This run uses the IHP SG13G2 PDK with a modified .lib file. The gates' delay, capacitance and power values were changed, so the results differ from those of the original IHP SG13G2. The other PDK files (.lef, .gds, wire RC) are unchanged.

<file path="src/rtl/pwm_fade_ctrl.sv">
`default_nettype none
// ============================================================================
// pwm_fade_ctrl : duty-cycle sequencer (direct / linear ramp / breathe) for the LED PWM path
// Revision      : 1.0
// ============================================================================
module pwm_fade_ctrl #(
  parameter int HOLD_TICKS = 16,
  parameter int DIV_W      = 16
) (
  input  logic             clk,
  input  logic             rst_n,
  input  logic [7:0]       target_i,
  input  logic [1:0]       mode_i,
  input  logic [DIV_W-1:0] step_div_i,
  output logic [7:0]       duty_o,
  output logic [2:0]       state_o,
  output logic             busy_o,
  output logic             at_target_o
);

  typedef enum logic [2:0] {
    IDLE    = 3'd0,
    UP      = 3'd1,
    DOWN    = 3'd2,
    HOLD_HI = 3'd3,
    HOLD_LO = 3'd4
  } state_t;

  state_t           state;
  logic [7:0]       duty;
  logic             busy;
  logic [DIV_W-1:0] cnt;
  logic [7:0]       hold_cnt;
  logic [1:0]       mode_prev;

  logic             mode_chg;
  logic             tick;
  logic             is_direct;
  logic             use_ramp;
  logic             hold_done;
  logic [DIV_W-1:0] cnt_run;
  logic [7:0]       duty_inc;
  logic [7:0]       duty_dec;
  state_t           ramp_state;

  assign mode_chg   = (mode_i != mode_prev);
  // a mode switch restarts the step period, so no step is taken on that cycle
  assign tick       = (state != IDLE) && !mode_chg && (cnt >= step_div_i);
  assign is_direct  = (mode_i == 2'b00) || (mode_i == 2'b11);
  assign use_ramp   = (mode_i == 2'b01) || (target_i == 8'd0);
  assign cnt_run    = (state == IDLE || mode_chg || tick) ? '0 : cnt + DIV_W'(1);
  // the tick that enters a hold already counts as the first dwell tick
  assign hold_done  = ({1'b0, hold_cnt} + 9'd2) >= 9'(HOLD_TICKS);
  assign duty_inc   = (duty == 8'hFF) ? duty : duty + 8'd1;
  assign duty_dec   = (duty == 8'h00) ? duty : duty - 8'd1;
  assign ramp_state = (duty < target_i) ? UP : ((duty > target_i) ? DOWN : IDLE);

  always_ff @(posedge clk or negedge rst_n) begin
    if (!rst_n) begin
      state     <= IDLE;
      duty      <= 8'd0;
      busy      <= 1'b0;
      cnt       <= '0;
      hold_cnt  <= 8'd0;
      mode_prev <= 2'b00;
    end else begin
      mode_prev <= mode_i;
      if (is_direct) begin
        state    <= IDLE;
        busy     <= 1'b0;
        duty     <= target_i;
        cnt      <= '0;
        hold_cnt <= 8'd0;
      end else if (use_ramp) begin
        state    <= ramp_state;
        busy     <= (ramp_state != IDLE);
        cnt      <= (ramp_state == IDLE) ? '0 : cnt_run;
        hold_cnt <= 8'd0;
        if (tick && state == UP && duty < target_i) begin
          duty <= duty_inc;
        end else if (tick && state == DOWN && duty > target_i) begin
          duty <= duty_dec;
        end
      end else if (mode_chg || state == IDLE) begin
        state    <= UP;
        busy     <= 1'b1;
        cnt      <= '0;
        hold_cnt <= 8'd0;
      end else begin
        busy <= 1'b1;
        cnt  <= cnt_run;
        if (tick) begin
          case (state)
            UP: begin
              if (duty < target_i) begin
                duty <= duty_inc;
              end else if (duty > target_i) begin
                duty <= duty_dec;
              end else begin
                state    <= HOLD_HI;
                hold_cnt <= 8'd0;
              end
            end
            HOLD_HI: begin
              if (hold_done) state <= DOWN;
              else           hold_cnt <= hold_cnt + 8'd1;
            end
            DOWN: begin
              if (duty == 8'd0) begin
                state    <= HOLD_LO;
                hold_cnt <= 8'd0;
              end else begin
                duty <= duty_dec;
              end
            end
            HOLD_LO: begin
              if (hold_done) state <= UP;
              else           hold_cnt <= hold_cnt + 8'd1;
            end
            default: state <= UP;
          endcase
        end
      end
    end
  end

  assign duty_o      = duty;
  assign state_o     = state;
  assign busy_o      = busy;
  assign at_target_o = (duty == target_i);

endmodule
`default_nettype wire

</file>
<file path="config.mk">
export PLATFORM = ihp-sg13g2
export DESIGN_NAME = pwm_fade_ctrl
export DESIGN_NICKNAME = d
export VERILOG_FILES = /design/src/rtl/pwm_fade_ctrl.sv
export SDC_FILE = /design/constraint.sdc
export NUM_CORES = 1
export LEC_CHECK = 0
export ABC_AREA = 1
export BUFFER_PORTS_ARGS = -buffer_cell sg13g2_buf_2
export CORE_MARGIN = 20
export CORE_UTILIZATION = 30
export DETAILED_ROUTE_END_ITERATION = 16
export LIB_FILES = /design/modified/sg13g2_stdcell_typ_1p20V_25C.lib
export PLACE_DENSITY = 0.52
export REMOVE_ABC_BUFFERS = 1
export SETUP_SLACK_MARGIN = 0.3
export SYNTH_ARGS = -nofsm -noshare
export SYNTH_HDL_FRONTEND = slang
export SYNTH_SLANG_ARGS = --single-unit
</file>
<file path="constraint.sdc">
create_clock -name clk -period 1.12 [get_ports clk]
set_input_delay 0.168 -clock clk [delete_from_list [all_inputs] [get_ports clk]]
set_output_delay 0.168 -clock clk [all_outputs]
set_load 0.05 [all_outputs]
</file>
<file path="ihp-sg13g2_excerpts/config.mk">
# Excerpt of ihp-sg13g2/config.mk
# A value set with ?= is a default, which the design's own settings replace.
export DONT_USE_CELLS += \
sg13g2_lgcp_1 \
sg13g2_sighold \
sg13g2_slgcp_1 \
sg13g2_dfrbp_2
export MIN_ROUTING_LAYER    ?= Metal2
export MAX_ROUTING_LAYER    ?= Metal5
</file>
<file path="ihp-sg13g2_excerpts/tech.lef">
# Excerpt of ihp-sg13g2/lef/sg13g2_tech.lef
LAYER Metal2
  TYPE ROUTING ;
  DIRECTION VERTICAL ;
  PITCH 0.48 ;
  WIDTH 0.20 ;
END Metal2
LAYER Metal3
  TYPE ROUTING ;
  DIRECTION HORIZONTAL ;
  PITCH 0.42 ;
  WIDTH 0.20 ;
END Metal3
LAYER Metal4
  TYPE ROUTING ;
  DIRECTION VERTICAL ;
  PITCH 0.48 ;
  WIDTH 0.20 ;
END Metal4
LAYER Metal5
  TYPE ROUTING ;
  DIRECTION HORIZONTAL ;
  PITCH 0.42 ;
  WIDTH 0.20 ;
END Metal5
# Excerpt of ihp-sg13g2/lef/sg13g2_stdcell.lef
SITE CoreSite
  CLASS CORE ;
  SIZE 0.48 BY 3.78 ;
END CoreSite
</file>
<file path="ihp-sg13g2_excerpts/setRC.tcl">
# Excerpt of ihp-sg13g2/setRC.tcl
# kohm/um and pF/um, for estimates until the routed wires are extracted.
set_layer_rc -layer Metal2 -resistance 2.53519E-03 -capacitance 1.69121E-04
set_layer_rc -layer Metal3 -resistance 1.54329E-03 -capacitance 1.82832E-04
set_layer_rc -layer Metal4 -resistance 6.31424E-04 -capacitance 1.66454E-04
set_layer_rc -layer Metal5 -resistance 6.84051E-04 -capacitance 8.57431E-05
set_wire_rc -signal -resistance 2.07259E-03 -capacitance 1.73072E-04
set_wire_rc -clock -resistance 2.48603E-03 -capacitance 1.44812E-04
</file>
<file path="ihp-sg13g2_excerpts/modified/cells.lib">
/* modified .lib (not the original values) */
/* An excerpt, not the whole library; the values are the modified ones that the flow read. Cells:
   for some kinds of gate, the type with the most instances after synthesis of the first run. It
   also covers part of the worst setup path after layout of the first run. Some of that path's arcs
   have their delay table, with only the index points near the path's slews and loads. The other
   tables are samples, cut to their first index points. Other cells, attributes and tables are
   omitted. */
/* /design/modified/sg13g2_stdcell_typ_1p20V_25C.lib (modified) */
library (sg13g2_stdcell_typ_1p20V_25C) {
  delay_model : table_lookup;
  capacitive_load_unit (1,pf);
  leakage_power_unit : "1pW";
  time_unit : "1ns";
  voltage_unit : "1V";
  nom_voltage : 1.2;
  power_lut_template (POWER_7x7ds1) {
    variable_1 : input_transition_time;
    variable_2 : total_output_net_capacitance;
  }
  lu_table_template (TIMING_DELAY_7x7ds1) {
    variable_1 : input_net_transition;
    variable_2 : total_output_net_capacitance;
  }
  power_lut_template (passive_POWER_7x1ds1) {
    variable_1 : input_transition_time;
  }
  cell (sg13g2_a21oi_1) {
    area : 9.072;
    cell_leakage_power : 68.6862;
    pin (Y) {
      direction : "output";
      function : "!((A1*A2)+B1)";
    }
    pin (A1) {
      direction : "input";
      capacitance : 0.00328517;
    }
    pin (A2) {
      direction : "input";
      capacitance : 0.00332394;
    }
    pin (B1) {
      direction : "input";
      capacitance : 0.00313734;
    }
  }
  cell (sg13g2_a21oi_2) {
    area : 14.5152;
    pin (Y) {
      direction : "output";
      function : "!((A1*A2)+B1)";
      timing () {
        related_pin : "A2";
        timing_sense : negative_unate;
        timing_type : combinational;
        cell_rise (TIMING_DELAY_7x7ds1) {
          index_1 ("0.0186, 0.0966, 0.174");
          index_2 ("0.001, 0.0468");
          values ( \
            "0.0433461, 0.157865", \
            "0.0667663, 0.186028", \
            "0.0803548, 0.209687" \
          );
        }
      }
    }
    pin (A1) {
      direction : "input";
      capacitance : 0.00633621;
    }
    pin (A2) {
      direction : "input";
      capacitance : 0.00662751;
    }
    pin (B1) {
      direction : "input";
      capacitance : 0.00614772;
    }
  }
  cell (sg13g2_buf_8) {
    area : 23.5872;
    cell_leakage_power : 436.395;
    pin (X) {
      direction : "output";
      function : "A";
      timing () {
        related_pin : "A";
        timing_sense : positive_unate;
        timing_type : combinational;
        cell_rise (TIMING_DELAY_7x7ds1) {
          index_1 ("0.0186, 0.0966");
          index_2 ("0.001, 0.1872");
          values ( \
            "0.0631336, 0.145443", \
            "0.105857, 0.189495" \
          );
        }
      }
    }
    pin (A) {
      direction : "input";
      capacitance : 0.0087371;
    }
  }
  cell (sg13g2_dfrbpq_1) {
    area : 48.9888;
    cell_leakage_power : 444.149;
    pin (Q) {
      direction : "output";
      function : "IQ";
    }
    pin (CLK) {
      direction : "input";
      capacitance : 0.00249271;
      internal_power () {
        rise_power (passive_POWER_7x1ds1) {
          index_1 ("0.0186, 0.0966, 0.174");
          values ( \
            "0.0134771, 0.0130058, 0.013038" \
          );
        }
      }
    }
    pin (D) {
      direction : "input";
      capacitance : 0.00127766;
    }
    pin (RESET_B) {
      direction : "input";
      capacitance : 0.00457799;
    }
    ff (IQ,IQN) {
      clear : "RESET_B'";
      clocked_on : "CLK";
      next_state : "D";
    }
  }
  cell (sg13g2_dfrbpq_2) {
    area : 50.8032;
    pin (Q) {
      direction : "output";
      function : "IQ";
      timing () {
        related_pin : "CLK";
        timing_sense : non_unate;
        timing_type : rising_edge;
        cell_fall (TIMING_DELAY_7x7ds1) {
          index_1 ("0.0186, 0.0966");
          index_2 ("0.001, 0.0468");
          values ( \
            "0.103414, 0.142085", \
            "0.126711, 0.165338" \
          );
        }
      }
    }
    pin (CLK) {
      direction : "input";
      capacitance : 0.00250115;
    }
    pin (D) {
      direction : "input";
      capacitance : 0.00128095;
    }
    pin (RESET_B) {
      direction : "input";
      capacitance : 0.00461765;
    }
    ff (IQ,IQN) {
      clear : "RESET_B'";
      clocked_on : "CLK";
      next_state : "D";
    }
  }
  cell (sg13g2_inv_1) {
    area : 5.4432;
    cell_leakage_power : 73.0837;
    pin (Y) {
      direction : "output";
      function : "!(A)";
      timing () {
        related_pin : "A";
        timing_sense : negative_unate;
        timing_type : combinational;
        cell_rise (TIMING_DELAY_7x7ds1) {
          index_1 ("0.0186, 0.0966");
          index_2 ("0.001, 0.0234");
          values ( \
            "0.0201534, 0.083199", \
            "0.0390367, 0.124831" \
          );
        }
      }
    }
    pin (A) {
      direction : "input";
      capacitance : 0.00329757;
    }
  }
  cell (sg13g2_nand2_1) {
    area : 7.2576;
    cell_leakage_power : 47.9349;
    pin (Y) {
      direction : "output";
      function : "!(A*B)";
      internal_power () {
        related_pin : "B";
        rise_power (POWER_7x7ds1) {
          index_1 ("0.0186, 0.0966");
          index_2 ("0.001, 0.0234, 0.039");
          values ( \
            "0.00333758, 0.00359002, 0.00354779", \
            "0.00307656, 0.0033571, 0.003366" \
          );
        }
      }
    }
    pin (A) {
      direction : "input";
      capacitance : 0.00242418;
    }
    pin (B) {
      direction : "input";
      capacitance : 0.00250162;
    }
  }
  cell (sg13g2_nand4_1) {
    area : 10.8864;
    pin (Y) {
      direction : "output";
      function : "!(A*B*C*D)";
      timing () {
        related_pin : "C";
        timing_sense : negative_unate;
        timing_type : combinational;
        cell_fall (TIMING_DELAY_7x7ds1) {
          index_1 ("0.0186, 0.0966");
          index_2 ("0.001, 0.0234");
          values ( \
            "0.068895, 0.223689", \
            "0.0912108, 0.249779" \
          );
        }
      }
    }
    pin (A) {
      direction : "input";
      capacitance : 0.00241167;
    }
    pin (B) {
      direction : "input";
      capacitance : 0.00252869;
    }
    pin (C) {
      direction : "input";
      capacitance : 0.00254442;
    }
    pin (D) {
      direction : "input";
      capacitance : 0.00251945;
    }
  }
  cell (sg13g2_nor2_1) {
    area : 7.2576;
    cell_leakage_power : 57.2172;
    pin (Y) {
      direction : "output";
      function : "!(A+B)";
      timing () {
        related_pin : "B";
        timing_sense : negative_unate;
        timing_type : combinational;
        cell_rise (TIMING_DELAY_7x7ds1) {
          index_1 ("0.0186, 0.0966, 0.174, 0.3294");
          index_2 ("0.001, 0.0234");
          values ( \
            "0.0265828, 0.125913", \
            "0.0437387, 0.152391", \
            "0.0530057, 0.177337", \
            "0.0656525, 0.221149" \
          );
        }
      }
      internal_power () {
        related_pin : "B";
        rise_power (POWER_7x7ds1) {
          index_1 ("0.0186, 0.0966");
          index_2 ("0.001, 0.0234, 0.039");
          values ( \
            "0.00367142, 0.00435812, 0.00436224", \
            "0.00353431, 0.00394181, 0.00400019" \
          );
        }
      }
    }
    pin (A) {
      direction : "input";
      capacitance : 0.0026758;
    }
    pin (B) {
      direction : "input";
      capacitance : 0.00256877;
    }
  }
  cell (sg13g2_o21ai_1) {
    area : 9.072;
    cell_leakage_power : 131.706;
    pin (Y) {
      direction : "output";
      function : "!((A1+A2)*B1)";
      timing () {
        related_pin : "A2";
        timing_sense : negative_unate;
        timing_type : combinational;
        cell_fall (TIMING_DELAY_7x7ds1) {
          index_1 ("0.0186, 0.0966, 0.174");
          index_2 ("0.001, 0.0234");
          values ( \
            "0.0464004, 0.157734", \
            "0.0738274, 0.199114", \
            "0.0888201, 0.233229" \
          );
        }
      }
    }
    pin (A1) {
      direction : "input";
      capacitance : 0.00306811;
    }
    pin (A2) {
      direction : "input";
      capacitance : 0.00303995;
    }
    pin (B1) {
      direction : "input";
      capacitance : 0.00292076;
    }
  }
  cell (sg13g2_or4_1) {
    area : 14.5152;
    cell_leakage_power : 115.421;
    pin (X) {
      direction : "output";
      function : "(A+B+C+D)";
      timing () {
        related_pin : "A";
        timing_sense : positive_unate;
        timing_type : combinational;
        cell_rise (TIMING_DELAY_7x7ds1) {
          index_1 ("0.0186, 0.0966, 0.174");
          index_2 ("0.001, 0.0234");
          values ( \
            "0.0520135, 0.105637", \
            "0.0851851, 0.138691", \
            "0.108107, 0.162564" \
          );
        }
      }
    }
    pin (A) {
      direction : "input";
      capacitance : 0.00302778;
    }
    pin (B) {
      direction : "input";
      capacitance : 0.00292167;
    }
    pin (C) {
      direction : "input";
      capacitance : 0.00288334;
    }
    pin (D) {
      direction : "input";
      capacitance : 0.00278728;
    }
  }
  cell (sg13g2_xnor2_1) {
    area : 14.5152;
    cell_leakage_power : 190.872;
    pin (Y) {
      direction : "output";
      function : "!(A^B)";
      timing () {
        related_pin : "A";
        timing_sense : non_unate;
        timing_type : combinational;
        cell_rise (TIMING_DELAY_7x7ds1) {
          index_1 ("0.0186, 0.0966, 0.174");
          index_2 ("0.001, 0.0234, 0.039");
          values ( \
            "0.0359014, 0.123034, 0.182389", \
            "0.0540789, 0.144265, 0.20386", \
            "0.0653712, 0.162602, 0.222712" \
          );
        }
      }
    }
    pin (A) {
      direction : "input";
      capacitance : 0.00511583;
    }
    pin (B) {
      direction : "input";
      capacitance : 0.00463036;
    }
  }
}
</file>
The following results are with the modified .lib, not the original.
The excerpt's cells in the synthesized netlist of the first run
{"cell": "nor2_1", "n": 101, "area_um2": 733.0}
{"cell": "inv_1", "n": 59, "area_um2": 321.1}
{"cell": "nand2_1", "n": 49, "area_um2": 355.6}
{"cell": "dfrbpq_1", "n": 38, "area_um2": 1861.6}
{"cell": "a21oi_1", "n": 18, "area_um2": 163.3}
{"cell": "o21ai_1", "n": 12, "area_um2": 108.9}
{"cell": "xnor2_1", "n": 7, "area_um2": 101.6}
{"cell": "nand4_1", "n": 4, "area_um2": 43.5}
{"cell": "buf_8", "n": 3, "area_um2": 70.8}
{"cell": "or4_1", "n": 1, "area_um2": 14.5}
{"cell": "other types (18)", "n": 167, "area_um2": 1665.2}
{"cell": "total", "n": 459, "area_um2": 5439.1}

Cell delays on the worst setup path of the routed design of the first run
Extracted parasitics: loads include the wires, and delays are computed at the effective capacitance, not at the whole load.
{"block": "layout_launch", "path_kind": "reg-to-reg", "launch_clk_at_ns": 0.2600}
{"cell": "dfrbpq_2", "arc": "CLK->Q", "edge_in_out": "rise->fall", "wire_delay_in_ns": 0.0000, "input_slew_ns": 0.0492, "output_load_pF": 0.0318, "arc_delay_ns": 0.1379}
{"cell": "buf_8", "arc": "A->X", "edge_in_out": "fall->fall", "wire_delay_in_ns": 0.0010, "input_slew_ns": 0.0380, "output_load_pF": 0.0186, "arc_delay_ns": 0.0887}
{"cell": "a21oi_2", "arc": "A2->Y", "edge_in_out": "fall->rise", "wire_delay_in_ns": 0.0002, "input_slew_ns": 0.0259, "output_load_pF": 0.0037, "arc_delay_ns": 0.0524}
{"cell": "nand4_1", "arc": "C->Y", "edge_in_out": "rise->fall", "wire_delay_in_ns": 0.0000, "input_slew_ns": 0.0375, "output_load_pF": 0.0113, "arc_delay_ns": 0.1459}
{"cell": "nor3_2", "arc": "C->Y", "edge_in_out": "fall->rise", "wire_delay_in_ns": 0.0003, "input_slew_ns": 0.1396, "output_load_pF": 0.0125, "arc_delay_ns": 0.1000}
{"cell": "buf_8", "arc": "A->X", "edge_in_out": "rise->rise", "wire_delay_in_ns": 0.0000, "input_slew_ns": 0.0935, "output_load_pF": 0.0268, "arc_delay_ns": 0.1156}
{"cell": "buf_8", "arc": "A->X", "edge_in_out": "rise->rise", "wire_delay_in_ns": 0.0009, "input_slew_ns": 0.0334, "output_load_pF": 0.0124, "arc_delay_ns": 0.0762}
{"cell": "o21ai_1", "arc": "A2->Y", "edge_in_out": "rise->fall", "wire_delay_in_ns": 0.0000, "input_slew_ns": 0.0230, "output_load_pF": 0.0068, "arc_delay_ns": 0.0768}
{"cell": "nor2_2", "arc": "A->Y", "edge_in_out": "fall->rise", "wire_delay_in_ns": 0.0001, "input_slew_ns": 0.0680, "output_load_pF": 0.0190, "arc_delay_ns": 0.0835}
{"cell": "nand2_2", "arc": "A->Y", "edge_in_out": "rise->fall", "wire_delay_in_ns": 0.0002, "input_slew_ns": 0.0718, "output_load_pF": 0.0416, "arc_delay_ns": 0.1248}
{"cell": "nor2_1", "arc": "B->Y", "edge_in_out": "fall->rise", "wire_delay_in_ns": 0.0004, "input_slew_ns": 0.1238, "output_load_pF": 0.0033, "arc_delay_ns": 0.0586}
{"cell": "nor2_1", "arc": "B->Y", "edge_in_out": "rise->fall", "wire_delay_in_ns": 0.0000, "input_slew_ns": 0.0480, "output_load_pF": 0.0033, "arc_delay_ns": 0.0271}
{"cell": "nor2_1", "arc": "B->Y", "edge_in_out": "fall->rise", "wire_delay_in_ns": 0.0000, "input_slew_ns": 0.0182, "output_load_pF": 0.0018, "arc_delay_ns": 0.0302}
{"block": "layout_capture", "t_arrival_ns": 1.3809, "required_ns": 1.3069, "setup_slack_ns": -0.0740}

The following results are with the modified .lib, not the original.
==> flow_summary.toml, run 1 <==
[sta]
setup_slack_ns = -0.07398
setup_viol = 33
rsz0062_at_grt = "yes"
period_share = 1.066
drv_fanout = 0
fmax_mhz = 837.5
hold_ws_ns = 0.1410
hold_viol_final = 0
finalCriticalPeriod_ns = 1.194
slew_viol_final = 0
relSlewSlack = 0.9237
skew_ns = 0.006619
worst_slew_pin_slew_ns = 0.1913

[place]
port_buffers = 40
dpl.hpwl_mm = 9.632
finalWeightedCongestion = 0.5151
dp_slack_ns = -0.1953
placed_cell_area_um2 = 6514

[synthesis]
ys_ff_latch = 38
synthesis.instances = 459
synth_top_cell_by_area = "dfrbpq_1"
yosys.area.top_type_share = 0.3423
synth_flop_cell = "dfrbpq_1"
syn_avg_cell_area_um2 = 11.85
yosysWarnings = 1
netlist_top_cells_area = "dfrbpq_1 (34%), nor2_1 (13%), nor2b_1 (9.0%)"
synth.cell_area_um2 = 5440
synth.distinct_cells = 28
synth-seq-area-share = 0.3423

[finish]
register_area_um2 = 1882
syn_to_final_growth_pct = 34.92
n_antenna_cell = 0
multi_input_area_um2 = 3184
fin_nets = 653
final_cell_area_um2 = 7339
num-fill-cells = 1179
layout-drive-gt1-share = 0.2672

[clocking]
clock-sinks = 38
cts_buffers = 9
cts.clk_slew.worst_paths_ns = 0.05
cts.path.max_buffers = 2
worstSkewPairLatency_ns = 0.26
tritoncts = "built"
h-tree-depth = 3
cts_root_buf = "buf_4"

[run]
max_cap_violations = 0

[global_route]
grt_pass1_vias = 3240
overflow = 0
grt_pass1_wl_mm = 18.68
groute.usage.overall = 0.05185
antenna_found_initial = 0
grt_start_max_net_pins = 9

[hold_path]
min-delay-path-class = "in2async"

[critical_path]
worst_ep_arrival_time_ns = 1.38
r2r-end = "hold_cnt[2]$_DFFE_PN0P_"
regToRegStartpoint = "duty_o[0]$_DFFE_PN0P_"
worst-r2r-setup-slack_ns = -0.07
worstSetupPathType = "reg2reg"
cpMaxStageDelayCell = "nand4_1"
crit_path_max_fanout = 6
reg2reg_depth = 12
worst_path_largest_cell_delay_ns = 0.15
required_ns = 1.31
endpoint_kind = "register"
start_kind = "register"
cp_cell_sequence = "buf_8, a21oi_2, nand4_1, nor3_2, buf_8, buf_8, o21ai_1, nor2_2, nand2_2, nor2_1, nor2_1, nor2_1"

[die]
ios = 41
row_count = 34
dieArea_um2 = 30500
die_w_um = 174.7
die_height_um = 174.7
initial_core_util = 0.3149
tapCellCount = 0
core_um2 = 17270

[power]
p_sw_uw = 1068
peakVddDrop_v = 0.009625
power.share.sequential = 0.483
power_density_nw_per_um2 = 691.3
intPower_uw = 4004
power.share.clock = 0.155
p_comb_frac = 0.363
switching_share = 0.2105
leakagePower_uw = 0.6659

[drt]
postRouteAntennaNets = 0
drtIter0Drc = 114
wire_per_inst_um = 18.80
wl_mm = 11.75
dr.pass1.iters = 5
drcViolationCount = 0
dr_total_vias = 3172
routed_via_density = 5.075

[run_status]
violations = "negative setup slack"
status = "finished with violations"
-- logic make-up after synthesis --
kind of cell           synth area share
AND/OR/NAND/NOR                  0.4600
flip-flops                       0.3423
buffers and inverters           0.09741
XOR/XNOR                        0.02402
AO/OA/AOI/OAI                   0.07631
-- cells in the final DEF (no fill, tap or decap), types with 4 or more instances in the layout --
master     n
xnor2_1    7
nor3_1    14
nor2_1    91
buf_4     15
nand4_1    4
nand2b_1  14
nor2b_1   53
inv_1     52
nor2_2    29
dfrbpq_1  27
buf_2     41
buf_8     18
a22oi_1   12
dfrbpq_2  11
nand2_1   45
a21oi_1   15
o21ai_1   12
nand2_2   16
nor2b_2    5
nor3_2    11
buf_1     96
inv_2     12
nand3_1    7
-- worst max-delay path: cells and delay by family (launching register included) --
family | cells | cell delay, ns
compound gates | 2 | 0.13
buf+inv | 3 | 0.29
simple gates | 7 | 0.57
flops | 1 | 0.14
-- sequential cells by signal, summed over array words and instances, names as in the netlist --
register / cells
duty_o: 8
busy_o: 1
cnt: 16
mode_prev: 2
state_o: 3
hold_cnt: 8
-- layer usage --
metal / vias to the layer above / GRT usage / wire length [um]
Metal5: - / 0 / 0
Metal4: 0 / 0 / 149
Metal3: 34 / 0.08787 / 5309
Metal2: 1348 / 0.1234 / 6288
Metal1: 1790 / - / -
-- metrics by stage --
step | utilization | instances | setup TNS, ns | total power [uW]
2_1_floorplan | - | 451 | -2.905 | 3349
3_3_place_gp | 0.3771 | 593 | -4.323 | 3900
3_5_place_dp | 0.3771 | 593 | -5.224 | 3903
4_1_cts | 0.4069 | 620 | -1.221 | 4974
5_1_grt | 0.4249 | 625 | -4.184 | 5292
6_report | 0.4249 | 625 | -0.9132 | 5073
-- final cells by class --
cell class | instances | area share
clock buffer | 11 | 0.02027
inverter | 67 | 0.05587
multi-input combinational | 346 | 0.4339
sequential | 38 | 0.2564
timing repair buffer | 163 | 0.2336
-- worst max-delay path by stage --
stage                                     start                 endpoint  slack, ns  cells after the start
after floorplan           duty_o[6]$_DFFE_PN0P_    duty_o[0]$_DFFE_PN0P_      -0.18                     13
after global placement              target_i[2]    duty_o[2]$_DFFE_PN0P_      -0.16                     13
after detailed placement            target_i[3]    duty_o[0]$_DFFE_PN0P_      -0.20                     19
after CTS                 duty_o[2]$_DFFE_PN0P_    duty_o[2]$_DFFE_PN0P_      -0.07                     17
after global routing      duty_o[2]$_DFFE_PN0P_    duty_o[7]$_DFFE_PN0P_      -0.18                     18
final                     duty_o[0]$_DFFE_PN0P_  hold_cnt[2]$_DFFE_PN0P_      -0.07                     12
-- power groups by stage --
stage / registers [uW] / logic [uW] / clock network, uW
finish: 2450 / 1840 / 784
detailed placement: 2450 / 1460 / 0
global route: 2460 / 1970 / 864
floorplan: 2580 / 766 / 0
global placement: 2450 / 1450 / 0
CTS: 2450 / 1710 / 815
-- what timing repair did --
item,4_1_cts,5_1_grt
setup buffers,16,4
endpoints found under the hold margin,0,1
pin swaps,10,16
hold buffers,0,1
gates resized for setup,42,41
endpoints found under the setup margin,43,45
cloned,0,0
-- synthesized netlist by cell type, types with 7 or more instances --
library cell  number
nand2b_1          14
nand2_1           49
dfrbpq_1          38
nor2b_1           54
nor3_1            23
nand2_2           12
nand3_1            7
nor2_1           101
a21oi_1           18
o21ai_1           12
nor2_2            19
inv_1             59
xnor2_1            7
a22oi_1           12
Note: power is estimated with default switching activity, not from simulation.
==> inputs of run 2 (changes only) <==
--- a/config.mk
+++ b/config.mk
@@ -8,12 +8,13 @@
 export ABC_AREA = 1
 export BUFFER_PORTS_ARGS = -buffer_cell sg13g2_buf_2
 export CORE_MARGIN = 20
-export CORE_UTILIZATION = 30
+export CORE_UTILIZATION = 41
 export DETAILED_ROUTE_END_ITERATION = 16
 export LIB_FILES = /design/modified/sg13g2_stdcell_typ_1p20V_25C.lib
-export PLACE_DENSITY = 0.52
+export PLACE_DENSITY = 0.66
 export REMOVE_ABC_BUFFERS = 1
 export SETUP_SLACK_MARGIN = 0.3
+export SKIP_CTS_REPAIR_TIMING = 1
 export SYNTH_ARGS = -nofsm -noshare
 export SYNTH_HDL_FRONTEND = slang
 export SYNTH_SLANG_ARGS = --single-unit
The following results are with the modified .lib, not the original.
==> flow_summary.toml, run 2 (same netlist as run 1, synthesis figures left out) <==
[critical_path]
worst_path_most_repeated_cell = "buf_2"
crit_path_max_fanout = 4
cp_cell_sequence = "inv_4, a22oi_1, buf_1, nand4_1, nor3_2, buf_2, buf_2, buf_8"
worstSetupPathType = "reg2out"
worst_path_largest_cell_delay_ns = 0.14
reg2reg_depth = 20
required_ns = 0.95
start_kind = "register"
worst-r2r-setup-slack_ns = -0.14
cpMaxStageDelayCell = "dfrbpq_2"
regToRegStartpoint = "duty_o[0]$_DFFE_PN0P_"
r2r-end = "duty_o[2]$_DFFE_PN0P_"
endpoint_kind = "output pin"
worst_ep_arrival_time_ns = 1.17

[drt]
postRouteAntennaNets = 0
drcViolationCount = 0
dr_wl_metal3_mm = 5.024
wl_mm = 11.77
routed_via_density = 5.216
dr.pass1.iters = 4
route.metal4.wl_um = 397
metal2Wirelength_mm = 6.351
dr_total_vias = 3213
wire_per_inst_um = 19.11
drtIter0Drc = 148

[place]
port_buffers = 40
finalWeightedCongestion = 0.5022
dpl.hpwl_mm = 9.468

[power]
leakagePower_uw = 0.3694
power_uw = 4946
peakVddDrop_v = 0.008507
p_sw_uw = 1076
intPower_uw = 3869
power.share.sequential = 0.491
power_density_nw_per_um2 = 691.7
switching_share = 0.2176
power.share.clock = 0.162
p_comb_frac = 0.346

[run_status]
violations = "negative setup slack"
status = "finished with violations"

[hold_path]
min-delay-path-class = "in2reg"
min-delay-start = "mode_i[1]"
min_delay_worst_endpoint = "mode_prev[1]$_DFF_PN0_"
whs_path_depth = 2

[global_route]
grt_start_max_net_pins = 9
antenna_found_initial = 0
grt_pass1_vias = 3204
groute.usage.overall = 0.06605
overflow = 0
grt_pass1_wl_mm = 18.32

[die]
row_count = 29
tapCellCount = 0
initial_core_util = 0.4325
die_height_um = 155.2
ios = 41
die_w_um = 155.2
core_um2 = 12580
dieArea_um2 = 24080

[finish]
fin_nets = 644
final_cell_mix = "buf_1 (94), nor2_1 (91), inv_1 (55)"
largest_register_ffs = 16
syn_to_final_growth_pct = 31.45
top_register = "cnt"
layout_commonest_cell = "buf_1"
n_antenna_cell = 0
layout-drive-gt1-share = 0.2516

[clocking]
h-tree-depth = 3
cts.clk_slew.worst_paths_ns = 0.05
clock-sinks = 38
cts_root_buf = "buf_4"
cts.path.max_buffers = 2
cts_buffers = 9
worstSkewPairLatency_ns = 0.27
tritoncts = "built"

[sta]
setup_slack_ns = -0.2208
relSlewSlack = 0.9083
hold_viol_final = 0
finalCriticalPeriod_ns = 1.341
worst_slew_pin_slew_ns = 0.2298
drv_fanout = 0
skew_ns = 0.008337
slew_viol_final = 0
hold_ws_ns = 0.09981
setup_viol = 28
period_share = 1.197
rsz0062_at_grt = "yes"
fmax_mhz = 745.8

[run]
max_cap_violations = 0
-- run 2: changes by cell type in the layout (fill, tap and decap cells not counted), moves of 3 or more --
cell      change
buf_4         -3
dfrbpq_2      -4
inv_1         +3
buf_8         -3
inv_2         -5
dfrbpq_1      +4
-- run 2: critical path: cells and delay by family, from the launching register on --
kind,cells,cell delay (ns)
flip-flops,1,0.14
AND/OR/NAND/NOR,2,0.23
AO/OA/AOI/OAI,1,0.08
buffers and inverters,5,0.45
-- run 2: area by class of cell --
type / instances / area (um2)
multi-input combinational: 346 / 3182
clock buffer: 11 / 148.8
sequential: 38 / 1874
inverter: 67 / 411.9
timing repair buffer: 154 / 1533
fill: 766 / 5425
-- run 2: power by group through the flow --
stage | sequential [uW] | clock, uW | combinational, uW
after floorplan | 2580 | 0 | 766
after global placement | 2440 | 0 | 1410
after detailed placement | 2440 | 0 | 1430
after CTS | 2410 | 814 | 1430
after global routing | 2430 | 869 | 1830
final | 2430 | 803 | 1710
-- run 2: metal layers --
layer	global-route usage	share of wire
Metal2	0.1633	0.54
Metal3	0.1051	0.43
Metal4	0.003071	0.034
Metal5	0	0
-- run 2: through the flow --
step             util  instances  setup TNS (ns)  setup slack (ns)  area (um2)
2_1_floorplan       -        451          -2.905           -0.1826        5307
5_1_grt        0.5686        616          -5.211           -0.2970        7151
4_1_cts        0.5259        603          -2.721           -0.3280        6613
6_report       0.5686        616          -1.929           -0.2208        7151
3_3_place_gp   0.5141        592          -3.799           -0.1592        6465
3_5_place_dp   0.5141        592          -5.542           -0.2156        6465
-- run 2: how the worst max path moves through the flow --
| stage | depth (start not counted) | end | start |
|---|---|---|---|
| 2_1_floorplan | 13 | duty_o[0]$_DFFE_PN0P_ | duty_o[6]$_DFFE_PN0P_ |
| 3_3_place_gp | 17 | cnt[8]$_DFF_PN0_ | step_div_i[3] |
| 6_report | 8 | at_target_o | duty_o[0]$_DFFE_PN0P_ |
| 3_5_place_dp | 17 | cnt[8]$_DFF_PN0_ | step_div_i[3] |
| 4_1_cts | 8 | at_target_o | duty_o[1]$_DFFE_PN0P_ |
| 5_1_grt | 8 | at_target_o | duty_o[1]$_DFFE_PN0P_ |
==> inputs of run 3 (changes only) <==
==> constraint.sdc (replaced) <==
create_clock -name clk -period 1.12 [get_ports clk]
set_input_delay 0.056 -clock clk [delete_from_list [all_inputs] [get_ports clk]]
set_output_delay 0.056 -clock clk [all_outputs]
set_load 0.05 [all_outputs]
The following results are with the modified .lib, not the original.
==> flow_summary.toml, run 3 (same netlist as run 1, synthesis figures left out) <==
[hold_path]
min-delay-path-class = "in2reg"

[drt]
routed_via_density = 5.296
postRouteAntennaNets = 0
drcViolationCount = 0
wl_mm = 11.68
wire_per_inst_um = 19.66
dr_total_vias = 3146
drtIter0Drc = 114
dr.pass1.iters = 4

[power]
leakagePower_uw = 0.3794
switching_share = 0.2202
peakVddDrop_v = 0.008366
p_sw_uw = 1055
p_comb_frac = 0.327
power_density_nw_per_um2 = 687.2
intPower_uw = 3735
power.share.clock = 0.167
power.share.sequential = 0.506

[sta]
drv_fanout = 0
hold_viol_final = 0
fmax_mhz = 816.3
rsz0062_at_grt = "yes"
slew_viol_final = 0
finalCriticalPeriod_ns = 1.225
relSlewSlack = 0.8953
worst_slew_pin_slew_ns = 0.2625
period_share = 1.094
setup_slack_ns = -0.1050
setup_viol = 29
skew_ns = 0.008148
hold_ws_ns = 0.07311

[critical_path]
required_ns = 1.06
endpoint_kind = "output pin"
crit_path_max_fanout = 4
worst_path_most_repeated_cell = "buf_2"
cp_cell_sequence = "inv_4, a22oi_1, buf_1, nand4_1, nor3_2, buf_2, buf_2, buf_8"
worst_ep_arrival_time_ns = 1.17
start_kind = "register"
cpMaxStageDelayCell = "dfrbpq_2"
worst_path_largest_cell_delay_ns = 0.14
worstSetupPathType = "reg2out"
critPathBufInv = 5
cp_top_family = "buffers and inverters"

[finish]
syn_to_final_growth_pct = 28.15
layout-drive-gt1-share = 0.2912
final_cell_mix = "nor2_1 (84), buf_1 (76), inv_1 (53)"
final_cell_area_um2 = 6971
num-fill-cells = 762
layout_commonest_cell = "nor2_1"
top_register = "cnt"
largest_register_ffs = 16
fin_nets = 622
n_antenna_cell = 0

[die]
tapCellCount = 0
core_um2 = 12580
initial_core_util = 0.4325
die_w_um = 155.2
die_height_um = 155.2
dieArea_um2 = 24080
ios = 41
row_count = 29

[global_route]
antenna_found_initial = 0
overflow = 0
grt_start_max_net_pins = 9
grt_pass1_vias = 3048
grt_pass1_wl_mm = 17.65
groute.usage.overall = 0.06368

[clocking]
h-tree-depth = 3
cts_buffers = 9
cts.clk_slew.worst_paths_ns = 0.05
cts_root_buf = "buf_4"
clock-sinks = 38
tritoncts = "built"
cts.path.max_buffers = 2
worstSkewPairLatency_ns = 0.26

[place]
finalWeightedCongestion = 0.4976
placed_cell_area_um2 = 6238
dpl.hpwl_mm = 9.407
port_buffers = 40

[run_status]
status = "finished with violations"
violations = "negative setup slack"

[run]
max_cap_violations = 0
[run 3: cell count changes in the layout (fill, tap and decap cells not counted), sizes merged]
cell and change:
buf -25, dlygate4sd3 +3
[run 3: area by class of cell]
cell class / instances / area, um2 / area share
clock buffer: 11 / 148.8 / 0.02134
inverter: 67 / 415.5 / 0.05960
sequential: 38 / 1876 / 0.2691
multi-input combinational: 346 / 3286 / 0.4714
timing repair buffer: 132 / 1245 / 0.1786
[run 3: worst paths after layout]
kind                                               from  cells after the start  slack [ns]                      end
max in group asynchronous                         rst_n                      3        0.40    duty_o[4]$_DFFE_PN0P_
worst min-delay path                          mode_i[1]                      3        0.07         busy_o$_DFF_PN0_
worst max-delay path              duty_o[1]$_DFFE_PN0P_                      8       -0.11              at_target_o
worst min register to register  hold_cnt[6]$_DFFE_PN0P_                      1        0.18  hold_cnt[6]$_DFFE_PN0P_
worst max register to register    duty_o[1]$_DFFE_PN0P_                     12       -0.09  hold_cnt[2]$_DFFE_PN0P_
min in group asynchronous                         rst_n                      2        0.40  hold_cnt[3]$_DFFE_PN0P_
[run 3: stage by stage]
step | instances | power, uW | util | setup WS, ns | TNS [ns]
2_1_floorplan | 451 | 3349 | - | -0.1826 | -2.905
3_3_place_gp | 563 | 3831 | 0.4960 | -0.07669 | -0.7728
3_5_place_dp | 563 | 3843 | 0.4960 | -0.08649 | -1.615
4_1_cts | 574 | 4631 | 0.5079 | -0.1930 | -1.345
5_1_grt | 594 | 4988 | 0.5543 | -0.1859 | -4.678
6_report | 594 | 4790 | 0.5543 | -0.1050 | -1.703
[run 3: per-layer routing]
layer,up-vias,GRT usage,routed length (um),share of wire
Metal5,-,0,0,0
Metal3,71,0.1007,4985,0.43
Metal1,1725,-,-,-
Metal2,1350,0.1612,6277,0.54
Metal4,0,0,414,0.035
[run 3: power by group through the flow]
stage,clock (uW),combinational [uW],sequential (uW)
after global routing,871,1690,2430
after detailed placement,0,1400,2440
after CTS,816,1410,2410
after global placement,0,1390,2440
final,798,1570,2420
after floorplan,0,766,2580
[run 3: worst register-to-register path, stage by stage (launching register included)]
cell and delay (ns):
dfrbpq_2 0.14, inv_4 0.03, a22oi_1 0.08, buf_1 0.10, nand4_1 0.10, nor3_2 0.14
buf_2 0.13, o21ai_1 0.08, nor2_2 0.08, nand2_2 0.13, nor2_1 0.06, nor2_1 0.03
nor2_1 0.03
